--- config.mk ---
export PLATFORM = asap7
export DESIGN_NAME = fifo_vec_packer
export DESIGN_NICKNAME = d
export VERILOG_FILES = /design/src/rtl/fifo_vec_packer.sv
export SDC_FILE = /design/constraint.sdc
export NUM_CORES = 1
export LEC_CHECK = 0
export BUFFER_PORTS_ARGS = -buffer_cell BUFx2_ASAP7_75t_R
export CAP_MARGIN = 10
export CORE_ASPECT_RATIO = 0.6
export CORE_MARGIN = 1
export CORE_UTILIZATION = 45
export CORNER = BC
export DETAILED_ROUTE_END_ITERATION = 6
export PLACE_DENSITY = 0.68
export REMOVE_ABC_BUFFERS = 1
export SYNTH_ARGS = -nofsm -noshare
export SYNTH_HDL_FRONTEND = slang
export SYNTH_SLANG_ARGS = --single-unit
export TNS_END_PERCENT = 100
--- constraint.sdc ---
# times in ps, capacitances in fF
create_clock -name clk_i -period 340 [get_ports clk_i]
set_input_delay 0 -clock clk_i [delete_from_list [all_inputs] [get_ports clk_i]]
set_output_delay 0 -clock clk_i [all_outputs]
set_load 5 [all_outputs]
--- src/rtl/fifo_vec_packer.sv ---
// fifo_vec_packer: drain-side stage of the activation FIFO.
// Pops scalar elements from a FIFO read port (1-cycle read latency), packs VEC_LEN
// consecutive elements into one vector word and presents it with a valid/ready
// handshake. Vectors are counted per tile and the last vector of each tile is flagged.
// Ports:
//   clk_i          rising-edge clock
//   rstn_i         asynchronous active-low reset
//   en_i           enable new FIFO reads (level)
//   flush_i        synchronous clear: drop partial vector, reset tile count
//   fifo_empty_i   FIFO empty flag
//   fifo_data_i    FIFO read data, valid the cycle after fifo_rd_en_o
//   fifo_rd_en_o   FIFO pop request (combinational)
//   out_vec_o      packed vector, element 0 (oldest) in the low WIDTH bits
//   out_valid_o    out_vec_o valid
//   out_ready_i    consumer accepts out_vec_o
//   out_last_o     current vector is the last of its tile (qualified by out_valid_o)
//   tile_done_o    one-cycle pulse after the last vector of a tile is accepted
module fifo_vec_packer #(
    parameter int VEC_LEN   = 8,
    parameter int TILE_VECS = 16,
    parameter int WIDTH     = 8
) (
    input  logic                     clk_i,
    input  logic                     rstn_i,
    input  logic                     en_i,
    input  logic                     flush_i,
    input  logic                     fifo_empty_i,
    input  logic [WIDTH-1:0]         fifo_data_i,
    output logic                     fifo_rd_en_o,
    output logic [VEC_LEN*WIDTH-1:0] out_vec_o,
    output logic                     out_valid_o,
    input  logic                     out_ready_i,
    output logic                     out_last_o,
    output logic                     tile_done_o
);
    localparam int CW = $clog2(VEC_LEN + 1);
    localparam int VW = TILE_VECS > 1 ? $clog2(TILE_VECS) : 1;
    localparam logic [1:0] FILL = 2'd0, DRAIN = 2'd1, HOLD = 2'd2;
    localparam logic [CW-1:0] LAST_SLOT = CW'(VEC_LEN - 1);
    localparam logic [CW-1:0] FULL = CW'(VEC_LEN);
    localparam logic [VW-1:0] LAST_VEC = VW'(TILE_VECS - 1);

    logic [1:0]               state_q, state_d;
    logic [CW-1:0]            issued_q, issued_d, cap_q, cap_d;
    logic                     pend_q;
    logic [VW-1:0]            vec_cnt_q, vec_cnt_d;
    logic [VEC_LEN*WIDTH-1:0] vec_q, vec_d;
    logic                     valid_q, valid_d, done_q, done_d;

    // Gated by rstn_i so no pop is requested while reset is held.
    assign fifo_rd_en_o = rstn_i & (state_q == FILL) & en_i & ~fifo_empty_i & ~flush_i & (issued_q < FULL);
    assign out_vec_o    = vec_q;
    assign out_valid_o  = valid_q;
    assign out_last_o   = valid_q & (vec_cnt_q == LAST_VEC);
    assign tile_done_o  = done_q;

    always_comb begin
        state_d   = state_q;
        issued_d  = issued_q;
        cap_d     = cap_q;
        vec_cnt_d = vec_cnt_q;
        vec_d     = vec_q;
        valid_d   = valid_q;
        done_d    = 1'b0;
        if (flush_i) begin
            // The element popped last cycle is arriving now; it is dropped by not capturing it.
            state_d   = FILL;
            issued_d  = '0;
            cap_d     = '0;
            vec_cnt_d = '0;
            valid_d   = 1'b0;
        end else begin
            if (fifo_rd_en_o) begin
                issued_d = issued_q + 1'b1;
                if (issued_q == LAST_SLOT) state_d = DRAIN;
            end
            if (pend_q) begin
                for (int i = 0; i < VEC_LEN; i++)
                    if (cap_q == CW'(i)) vec_d[i*WIDTH +: WIDTH] = fifo_data_i;
                cap_d = cap_q + 1'b1;
                if (cap_q == LAST_SLOT) begin
                    state_d = HOLD;
                    valid_d = 1'b1;
                end
            end
            if (valid_q && out_ready_i) begin
                state_d   = FILL;
                issued_d  = '0;
                cap_d     = '0;
                valid_d   = 1'b0;
                vec_cnt_d = (vec_cnt_q == LAST_VEC) ? '0 : vec_cnt_q + 1'b1;
                done_d    = vec_cnt_q == LAST_VEC;
            end
        end
    end

    always_ff @(posedge clk_i or negedge rstn_i) begin
        if (!rstn_i) begin
            state_q   <= FILL;
            issued_q  <= '0;
            cap_q     <= '0;
            pend_q    <= 1'b0;
            vec_cnt_q <= '0;
            vec_q     <= '0;
            valid_q   <= 1'b0;
            done_q    <= 1'b0;
        end else begin
            state_q   <= state_d;
            issued_q  <= issued_d;
            cap_q     <= cap_d;
            pend_q    <= fifo_rd_en_o;
            vec_cnt_q <= vec_cnt_d;
            vec_q     <= vec_d;
            valid_q   <= valid_d;
            done_q    <= done_d;
        end
    end
endmodule

After elaboration in Yosys (flattened, before gate mapping) --
Index checks and enable logic that the tools add are counted.
Cells by class: magnitude comparators 1, reduce and logical (&&, ||, !) cells 16, $add $sub $neg 3, bitwise gates (word level) 8, muxes and demuxes 21, equal/unequal tests 9
Operators with widths (count):
- 4-bit two-way mux | 9
- 3-bit AND reduction | 8
- 4-bit by 3-bit == test with 1-bit output (second input constant) | 5
- 4-bit by 1-bit adder with 4-bit output (second input constant) | 3
- 2-bit two-way mux | 6
- 3-bit nonzero test | 3
- 4-bit by 2-bit == test with 1-bit output (second input constant) | 2
- 1-bit AND | 6
- 1-bit two-way mux | 6
- 4-bit by 1-bit == test with 1-bit output (second input constant) | 1
- 4-bit == test (second input constant) | 1
- 4-bit logical NOT | 1
- 4-bit less-than comparator (second input constant) | 1
- 2-bit logical NOT | 1
- 1-bit NOT | 2
- 2-bit AND reduction | 1
- 2-bit nonzero test | 1
- 1-bit logical AND | 1
Word-level totals: output and inout bits 68, register bits after elaboration 81, word-level logic and storage cells 73

Depth between registers and ports, before layout --
Gate-level depths: netlist of run 1.
depth after elaboration 11, mapped depth 7

Worst setup path after synthesis of run 1 --
Ideal clock, no wire load.
path kind reg2reg, from reg cap_q[1], to reg vec_q[62], in the netlist out_vec_o[62], arrival time 169.5 ps, period minus slack after synthesis 184.2 ps, path buffers 2, cell stages (with the launch flop) 7, slack 155.8 ps, path through DFFASRHQNx1 OR4x1 OR3x1 BUFx6f BUFx12f NAND2x1 OA21x2
On the way: longest elaborated chain between the ends 2
Ends and longest elaborated chain:
- start, declared | RTL line 44 | logic [CW-1:0] issued_q, issued_d, cap_q, cap_d;
- start signal, assigned | RTL line 110 | cap_q <= cap_d;
- 4-bit by 3-bit == test with 1-bit output | RTL line 79 | if (cap_q == CW'(i)) vec_d[i*WIDTH +: WIDTH] = fifo_data_i;
- 3-bit AND reduction (no source line)
- end signal, assigned | RTL line 113 | vec_q <= vec_d;
- end, declared | RTL line 47 | logic [VEC_LEN*WIDTH-1:0] vec_q, vec_d;
Every way passes these cells. A chain may end at the register's enable or synchronous reset.

Final worst setup path of run 1 --
from reg pend_q, to reg vec_q[9], in the netlist out_vec_o[9]
On the way: longest elaborated chain between the ends 1
Ends and longest elaborated chain:
- start, declared | RTL line 45 | logic pend_q;
- start signal, assigned | RTL line 111 | pend_q <= fifo_rd_en_o;
- 3-bit AND reduction (no source line)
Every way passes these cells.

==> out/results.txt, run 1 <==
status: finished, final reports clean
IO Pins: 82
Ys Warns: 1
Post-Route Setup TNS: 0 ps
Worst Path Required: 375 ps
overall power: 761.7 uW
Worst R2R Path Depth: 5
power per cell area: 11,160 nW/um^2
largest net degree at the start of global routing: 47
Antenna Cells: 0
standard-cell rows: 31
Post-DP HPWL: 760.5 um
mean post-synth cell area: 0.1502 um^2
Final Hold Violating Endpoints: 0
total congestion overflow: 0
Synth Instances: 359
Via Count: 3,764
Starting Density: 45.71%
number of buffers added for setup after CTS: 0
Setup Crit Path Kind: flop to flop
core box area: 118.0 um^2
CP Max Fanout: 16
RSZ-0062 raised after global routing: no
Seq/Total Area, Yosys: 56.95%
share of cells above drive strength 1: 37.01%
commonest non-fill, non-tap cell in the layout: BUFx2
design area: 68.28 um^2
Final Setup Violations: 0
worst-skew pair later-pin latency: 47 ps
number of detailed-routing iterations run before antenna repair: 4
Detailed Route WL: 1081 um
DRT M2 WL: 434 um
hold depth: 4
CTS Sinks: 81
Tightest Hold Check Type: input port to flop
root buffer cell: BUFx4
Final nets: 571
gpl congestion: 0.5559
CP arrival: 260 ps
drt wl/cell: 1.732 um
post_cts resized: 0
Synth cell types: 24
P&R area growth vs syn: 26.64%
CP Capture Type: flop
utilization after layout: 57.88%
Max stage delay on crit path: 66 ps
Post-DRT Antenna Nets: 0
Slew Limit Fails: 0
floorplan die height: 10.48 um
Die Span X: 16.13 um
M3 Wirelength: 470 um
Worst Skew: 2.961 ps
critical-path cell list: OR2x2 -> OR4x1 -> NAND2x1 -> OA21x2 -> BUFx2
leakage power: 0.03308 uW
vias in the first global route: 3,543
number of buffers created by CTS: 9
Worst-Margin Slew: 119.0 ps
fin crit share: 66.18%
total track usage: 8.123%
CTS Hold Bufs: 44
slew margin rel.: 62.81%
max frequency: 4444 MHz
die area: 169.0 um^2
DRC: 0
CTS tree: done
Max-cap violations: 0
synthesis-stage register bit count: 81
Netlist Area Pre-Place: 53.92 um^2
H-Tree Level Count: 3
crit start category: flop
Worst VDD drop: 0.003678 V
Max clock buf depth: 2
clk slew on worst S/H paths: 18 ps
first-pass GRT wire length: 1751 um
Post-DP Area: 62.96 um^2
most frequent cells in the layout: BUFx2 (127), DFFASRHQNx1 (81), TIEHIx1 (81), INVx1 (76), NAND2x1 (66)
M4 WL post-DR: 138 um
crit path max-delay cell type: OR4x1
port buffer count: 81
First DRT Iteration DRCs: 39
via/cell ratio: 6.032
worst hold margin: 2.525 ps
clock period minus worst slack: 225.0 ps
## final timing paths
check	start	slack, ps	end
worst max-delay path	pend_q	115	out_vec_o[9]
worst min-delay path	flush_i	3	state_q[1]
worst max register to register	pend_q	115	out_vec_o[9]
worst min register to register	issued_q[3]	42	issued_q[3]
max in group asynchronous	rstn_i	302	out_vec_o[30]
min in group asynchronous	rstn_i	5	vec_cnt_q[0]
## where the power goes
group          switching, uW  leakage, uW  internal, uW
clock                    119      0.00176           156
sequential              17.9      0.00971           312
combinational           90.2       0.0216          66.2
## area by class of cell
type                    instances  area (um^2)
fillers                       686        49.69
flip-flops and latches         81        30.71
multi-input cells             182        17.58
repair buffers                126        9.200
tie cells                      81        3.543
inverters                      76        3.324
clock buffers                  16        2.114
well taps                      62        1.808
## cell usage after synthesis, drive strengths merged
cell / n / area share, %
AND2: 2 / 0.32
AND3: 7 / 1.1
AO21: 9 / 1.5
AOI21: 4 / 0.87
AOI221: 1 / 0.38
BUF: 19 / 4.2
DFFASRHQN: 81 / 57
INV: 76 / 6.2
NAND2: 66 / 11
NOR2: 9 / 1.5
NOR3: 1 / 0.30
OA21: 57 / 11
OAI21: 2 / 0.43
OR2: 4 / 0.65
OR3: 6 / 0.97
OR4: 5 / 0.95
OR5: 6 / 1.3
TIEHI: 1 / 0.081
XNOR2: 1 / 0.30
XOR2: 2 / 0.59
## layer usage
layer	global-route usage, %	part of all wire, %
M3	14.04	43
M2	19.97	40
M4	3.623	13
M7	0	0
M6	0	0
M5	2.667	3.3
## registers in the layout, indices dropped and copies added (netlist names)
signal / cells
out_vec_o: 64
out_valid_o: 1
state_q: 2
tile_done_o: 1
vec_cnt_q: 4
pend_q: 1
cap_q: 4
issued_q: 4
## metrics by stage
step	std cells	worst slack (ps)
3_5_place_dp	564	128.5
5_1_grt	624	109.2
6_report	624	115.0
3_3_place_gp	564	133.8
2_1_floorplan	420	142.2
4_1_cts	624	118.0
## worst max-delay path: cells and delay by family (launching register included)
kind | cells | cell delay [ps]
buffers and inverters | 1 | 13
AOI/OAI and AO/OA | 1 | 18
and+or+nand+nor | 3 | 114
DFF | 1 | 61
## cell families after synthesis
family	Yosys count	share of synthesized area, %
DFF	81	56.95
buffers and inverters	95	10.36
AOI/OAI and AO/OA	73	13.93
and+or+nand+nor	106	17.79
xor gates and xnor gates	3	0.8924
other	1	0.08112
(Power assumes the default switching activity.)
==> inputs of run 2 (changes only) <==
--- a/config.mk
+++ b/config.mk
@@ -5,6 +5,7 @@
 export SDC_FILE = /design/constraint.sdc
 export NUM_CORES = 1
 export LEC_CHECK = 0
+export ABC_AREA = 1
 export BUFFER_PORTS_ARGS = -buffer_cell BUFx2_ASAP7_75t_R
 export CAP_MARGIN = 10
 export CORE_ASPECT_RATIO = 0.6
==> constraint.sdc (replaced) <==
# times in ps, capacitances in fF
create_clock -name clk_i -period 220 [get_ports clk_i]
set_input_delay 0 -clock clk_i [delete_from_list [all_inputs] [get_ports clk_i]]
set_output_delay 0 -clock clk_i [all_outputs]
set_load 5 [all_outputs]
==> run 2 against run 1 <==
Register-to-register slack got worse by 92 ps. Power is 24% higher. Clock power is 42% higher. Core utilization is 1.5 points lower. Die area up 11%. Clock skew decreased by 0.37 ps. Critical endpoint is now out_vec_o[8]. Worst hold slack worse by 1.4 ps. Synthesized cell count increased by 17%. Critical path depth is the same. Wire length increased by 16%. Final cell count is 9.9% higher.
==> out/results.txt, run 2 <==
status: finished, final reports clean
hold depth: 4
total track usage: 8.444%
CP Capture Type: flop
Final nets: 629
synthesis-stage register bit count: 81
Post-synth ARST share: 100.0%
slew margin rel.: 58.33%
most common cell in the netlist: INVx1
H-Tree Level Count: 3
share of cells above drive strength 1: 26.77%
clk slew on worst S/H paths: 20 ps
Final Setup Violations: 0
Max stage delay on crit path: 69 ps
Slew Limit Fails: 0
fin crit share: 89.76%
gpl congestion: 0.5417
clock period minus worst slack: 197.5 ps
Die Span X: 17.05 um
Worst Skew: 2.587 ps
first-pass GRT wire length: 1998 um
M4 WL post-DR: 159 um
Synth Flop Type: DFFASRHQNx1
power share of the sequential group: 40.7%
total congestion overflow: 0
reg2reg end: out_vec_o[8]
standard-cell rows: 33
Hold Crit Endpoint: out_vec_o[60]
number of buffers added for setup after CTS: 0
max frequency: 5064 MHz
commonest non-fill, non-tap cell in the layout: BUFx2
Final Hold Violating Endpoints: 0
largest net degree at the start of global routing: 80
Max clock buf depth: 2
IO Pins: 82
mean post-synth cell area: 0.1453 um^2
vias in the first global route: 3,883
Worst-Margin Slew: 133.4 ps
number of buffers created by CTS: 9
die area: 188.1 um^2
First DRT Iteration DRCs: 95
clock share of power: 41.4%
fillers: 768
Tightest Hold Check Type: input port to flop
Seq/Total Area, Yosys: 50.20%
leakage power: 0.03838 uW
Worst Path Required: 255 ps
Synth Instances: 421
root buffer cell: BUFx4
Setup Crit Path Kind: flop to flop
net switching power: 321.2 uW
top cell type by total area after synthesis: DFFASRHQNx1
CP Max Fanout: 24
Max-cap violations: 0
DRT M2 WL: 519 um
crit start category: flop
worst-skew pair later-pin latency: 48 ps
CTS tree: done
reg-to-reg startpoint: cap_q[0]
Via Count: 4,297
M3 Wirelength: 547 um
Placed Cells: 641
Post-DRT Antenna Nets: 0
top post-synthesis cells by count: INVx1 (88), DFFASRHQNx1 (81), OAI21x1 (70)
crit path max-delay cell type: DFFASRHQNx1
P_int: 620.8 uW
overall power: 942.0 uW
power per cell area: 12,490 nW/um^2
worst hold margin: 1.155 ps
largest cells by area after synthesis: DFFASRHQNx1 (50%), OAI21x1 (13%), NAND2x1 (6.6%), INVx1 (6.3%), NOR2x1 (4.3%)
most frequent cells in the layout: BUFx2 (111), INVx1 (88), DFFASRHQNx1 (81), TIEHIx1 (81), OAI21x1 (70)
Synth cell types: 29
port buffer count: 81
DRC: 0
number of detailed-routing iterations run before antenna repair: 4
floorplan die height: 11.03 um
Antenna Cells: 0
Sw Ratio: 34.10%
flop2flop setup slack: 23 ps
P&R area growth vs syn: 23.36%
Worst R2R Path Depth: 5
max FFs per register: 64
Finished Layout Cells: 686
hold path start: fifo_data_i[4]
Post-DP HPWL: 885.2 um
drt wl/cell: 1.831 um
worst setup path start: cap_q[0]
Comb power frac: 17.9%
Starting Density: 45.73%
Netlist Area Pre-Place: 61.16 um^2
critical-path cell list: INVx3 -> NAND2x2 -> NOR2x2 -> AO21x1 -> NAND2x1
core box area: 133.8 um^2
CTS Sinks: 81
Detailed Route WL: 1256 um
highest metal used: M5
CP arrival: 232 ps
Worst VDD drop: 0.003421 V
via/cell ratio: 6.264
post_cts resized: 0
Ys Warns: 1
RSZ-0062 raised after global routing: no
top-area cell type share of the netlist area: 50.20%
## run 2: cell types whose count changed in the layout (fill, tap and decap cells not counted), moves of 6 or more
cell | before | now
AND3x1 | 7 | 20
NAND2x2 | 0 | 9
NOR2x1 | 9 | 30
OR3x1 | 6 | 0
OR5x1 | 6 | 0
OA21x2 | 57 | 8
NAND2x1 | 66 | 46
BUFx2 | 127 | 111
OAI21x1 | 2 | 70
INVx1 | 76 | 88
AOI21x1 | 4 | 15
## run 2: what timing repair did
action,4_1_cts,5_1_grt
setup endpoints to repair,0,0
hold buffers,28,1
endpoints found under the hold margin,146,1
## run 2: kinds of logic (layout without fill, tap and decap cells)
kind of cell	Yosys count	after routing	synth area share [%]
xor gates and xnor gates	3	3	0.7867
AOI/OAI and AO/OA	104	104	19.26
DFF	81	81	50.20
buffers and inverters	108	227	9.893
other	1	81	0.07151
and+or+nand+nor	124	124	19.79
## run 2: area by class of cell
cell class / instances / area, um^2 / share of cell area [%]
Multi-Input combinational cell: 231 / 24.36 / 32.29
Clock buffer: 13 / 1.633 / 2.164
Clock inverter: 3 / 0.2479 / 0.3285
Sequential cell: 81 / 30.71 / 40.70
Tie cell: 81 / 3.543 / 4.696
Inverter: 94 / 4.287 / 5.681
Timing Repair Buffer: 117 / 8.748 / 11.59
Tap cell: 66 / 1.925 / 2.551
## run 2: stage by stage
| step | setup TNS [ps] | utilization (%) | area [um^2] | setup slack, ps |
|---|---|---|---|---|
| floorplan | -261.7 | - | 62.90 | -20.19 |
| global placement | 0 | 53.42 | 71.46 | 32.50 |
| detailed placement | 0 | 53.42 | 71.46 | 29.63 |
| CTS | 0 | 56.35 | 75.38 | 24.18 |
| global route | 0 | 56.41 | 75.45 | 14.99 |
| finish | 0 | 56.41 | 75.45 | 22.53 |
## run 2: per-layer routing
metal | track usage, % | up-vias
M1 | - | 1611
M2 | 21.78 | 2368
M3 | 14.53 | 268
M4 | 3.583 | 50
M5 | 2.005 | 0
M6 | 0 | 0
M7 | 0 | -
## run 2: power groups by stage
stage / combinational [uW] / sequential [uW] / clock [uW]
final: 169 / 384 / 390
after floorplan: 110 / 394 / 0
after detailed placement: 158 / 395 / 0
after global placement: 157 / 395 / 0
after CTS: 169 / 384 / 394
after global routing: 177 / 384 / 412
## run 2: how the worst max path moves through the flow
stage	to	cells past startpoint	slack, ps
6_report	out_vec_o[8]	5	23
4_1_cts	out_last_o	6	24
3_5_place_dp	out_vec_o[10]	5	30
5_1_grt	out_last_o	6	15
3_3_place_gp	out_vec_o[10]	5	32
2_1_floorplan	out_vec_o[56]	4	-20
## run 2: worst max-delay path: cells and delay by family (launching register included)
kind                   cells  cell delay, ps
DFF                        1              69
and+or+nand+nor            3              68
AOI/OAI and AO/OA          1              28
buffers and inverters      1              13
==> inputs of run 3 (changes only) <==
--- a/config.mk
+++ b/config.mk
@@ -9,7 +9,7 @@
 export BUFFER_PORTS_ARGS = -buffer_cell BUFx2_ASAP7_75t_R
 export CAP_MARGIN = 10
 export CORE_ASPECT_RATIO = 0.6
-export CORE_MARGIN = 1
+export CORE_MARGIN = 3
 export CORE_UTILIZATION = 45
 export CORNER = BC
 export DETAILED_ROUTE_END_ITERATION = 6
==> run 3 against run 2 <==
Via count rose by 0.49%. Worst hold slack improved by 1.8 ps. Register-to-register slack barely moved. Count of clock-buffer cells in the layout rose by 2. Critical path depth did not move. Flip-flop and latch count did not move. Fmax rose by 0.11%. Final area fell by 0.17%. First-iteration DRC count rose by 4.2%. Clock power rose by 11%. Largest cell class unchanged. Largest power group unchanged.
==> out/results.txt, run 3 (synthesis results as in run 2) <==
status: finished, final reports clean
Post-DP Area: 71.28 um^2
worst hold margin: 2.989 ps
Setup Crit Path Kind: flop to flop
crit start category: flop
max FFs per register: 64
post_cts resized: 0
die area: 316.4 um^2
power share of the sequential group: 39.1%
number of detailed-routing iterations run before antenna repair: 4
max frequency: 5070 MHz
total congestion overflow: 0
standard-cell rows: 32
fillers: 694
Sw Ratio: 31.30%
Die Span X: 21.05 um
Post-DP HPWL: 1054 um
H-Tree Level Count: 3
Comb power frac: 16.9%
design area: 75.32 um^2
share of cells above drive strength 1: 26.30%
Worst-Margin Slew: 140.8 ps
Worst Skew: 2.536 ps
Multi-input gate area: 24.36 um^2
Worst Path Required: 254 ps
Detailed Route WL: 1395 um
Max clock buf depth: 2
Starting Density: 47.16%
root buffer cell: BUFx4
port buffer count: 81
Final nets: 626
gpl congestion: 0.5460
Max-cap violations: 0
clock period minus worst slack: 197.3 ps
most frequent cells in the layout: BUFx2 (107), INVx1 (88), DFFASRHQNx1 (81), TIEHIx1 (81), OAI21x1 (70)
commonest non-fill, non-tap cell in the layout: BUFx2
Tightest Hold Check Type: input port to flop
number of buffers created by CTS: 9
CP arrival: 231 ps
Slew Limit Fails: 0
Final Setup Violations: 0
DRC: 0
drt wl/cell: 2.051 um
power per cell area: 13,080 nW/um^2
floorplan die height: 15.03 um
RSZ-0062 raised after global routing: no
Via Count: 4,318
CP Max Fanout: 24
Final Hold Violating Endpoints: 0
via/cell ratio: 6.350
core box area: 129.7 um^2
worst-skew pair later-pin latency: 47 ps
number of buffers added for setup after CTS: 0
clk slew on worst S/H paths: 17 ps
first-pass GRT wire length: 2149 um
fin crit share: 89.66%
CTS Sinks: 81
clock share of power: 44.0%
slew margin rel.: 56.00%
vias in the first global route: 3,850
First DRT Iteration DRCs: 99
overall power: 984.9 uW
total track usage: 5.354%
CTS tree: done
Worst VDD drop: 0.004176 V
leakage power: 0.03838 uW
CP Capture Type: flop
Antenna Cells: 0
utilization after layout: 58.07%
Post-DRT Antenna Nets: 0
P&R area growth vs syn: 23.15%
IO Pins: 82
register area: 30.71 um^2
P_int: 676.6 uW
largest net degree at the start of global routing: 51
net switching power: 308.3 uW
run 3: worst paths after layout:
check | startpoint | to | slack, ps | cells after the start
worst max-delay path | cap_q[0] | out_vec_o[8] | 23 | 5
max in group asynchronous | rstn_i | out_vec_o[58] | 163 | 5
worst min-delay path | fifo_data_i[0] | out_vec_o[16] | 3 | 4
worst min register to register | state_q[0] | state_q[0] | 42 | 1
worst max register to register | cap_q[0] | out_vec_o[8] | 23 | 5
min in group asynchronous | rstn_i | out_vec_o[4] | 7 | 5
run 3: routing by layer:
metal	part of all wire, %	routed length [um]	track usage, %	vias to the layer above
M6	0	0	0	0
M7	0	0	0	-
M3	43	597	9.142	309
M5	2.9	40	1.117	2
M1	-	-	-	1604
M4	17	234	3.466	50
M2	37	522	12.64	2353
run 3: cell type report:
| cell class | instances | area share (%) |
|---|---|---|
| tie cells | 81 | 4.704 |
| flip-flops and latches | 81 | 40.77 |
| multi-input cells | 231 | 32.35 |
| well taps | 64 | 2.478 |
| clock buffers | 15 | 2.846 |
| inverters | 94 | 5.691 |
| repair buffers | 114 | 11.17 |
run 3: through the flow:
| step | worst slack, ps | std cells | setup TNS, ps |
|---|---|---|---|
| 2_1_floorplan | -20.19 | 487 | -261.7 |
| 3_3_place_gp | 31.59 | 639 | 0 |
| 3_5_place_dp | 28.87 | 639 | 0 |
| 4_1_cts | 26.46 | 680 | 0 |
| 5_1_grt | 16.68 | 680 | 0 |
| 6_report | 22.74 | 680 | 0 |
run 3: timing repair:
action                     in CTS  in global routing
setup endpoints to repair       0                  0
hold buffers                   26                  0
hold endpoints to repair      146                  0
run 3: critical path, stage by stage (launching register included):
cell,delay [ps]
DFFASRHQNx1,68
INVx3,13
NAND2x2,19
NOR2x2,39
AO21x1,28
NAND2x1,10
run 3: power by group through the flow:
stage	logic (uW)	clock network (uW)	registers (uW)
after global placement	159	0	395
final	167	433	385
after CTS	169	438	385
after floorplan	110	0	394
after detailed placement	160	0	395
after global routing	177	452	385
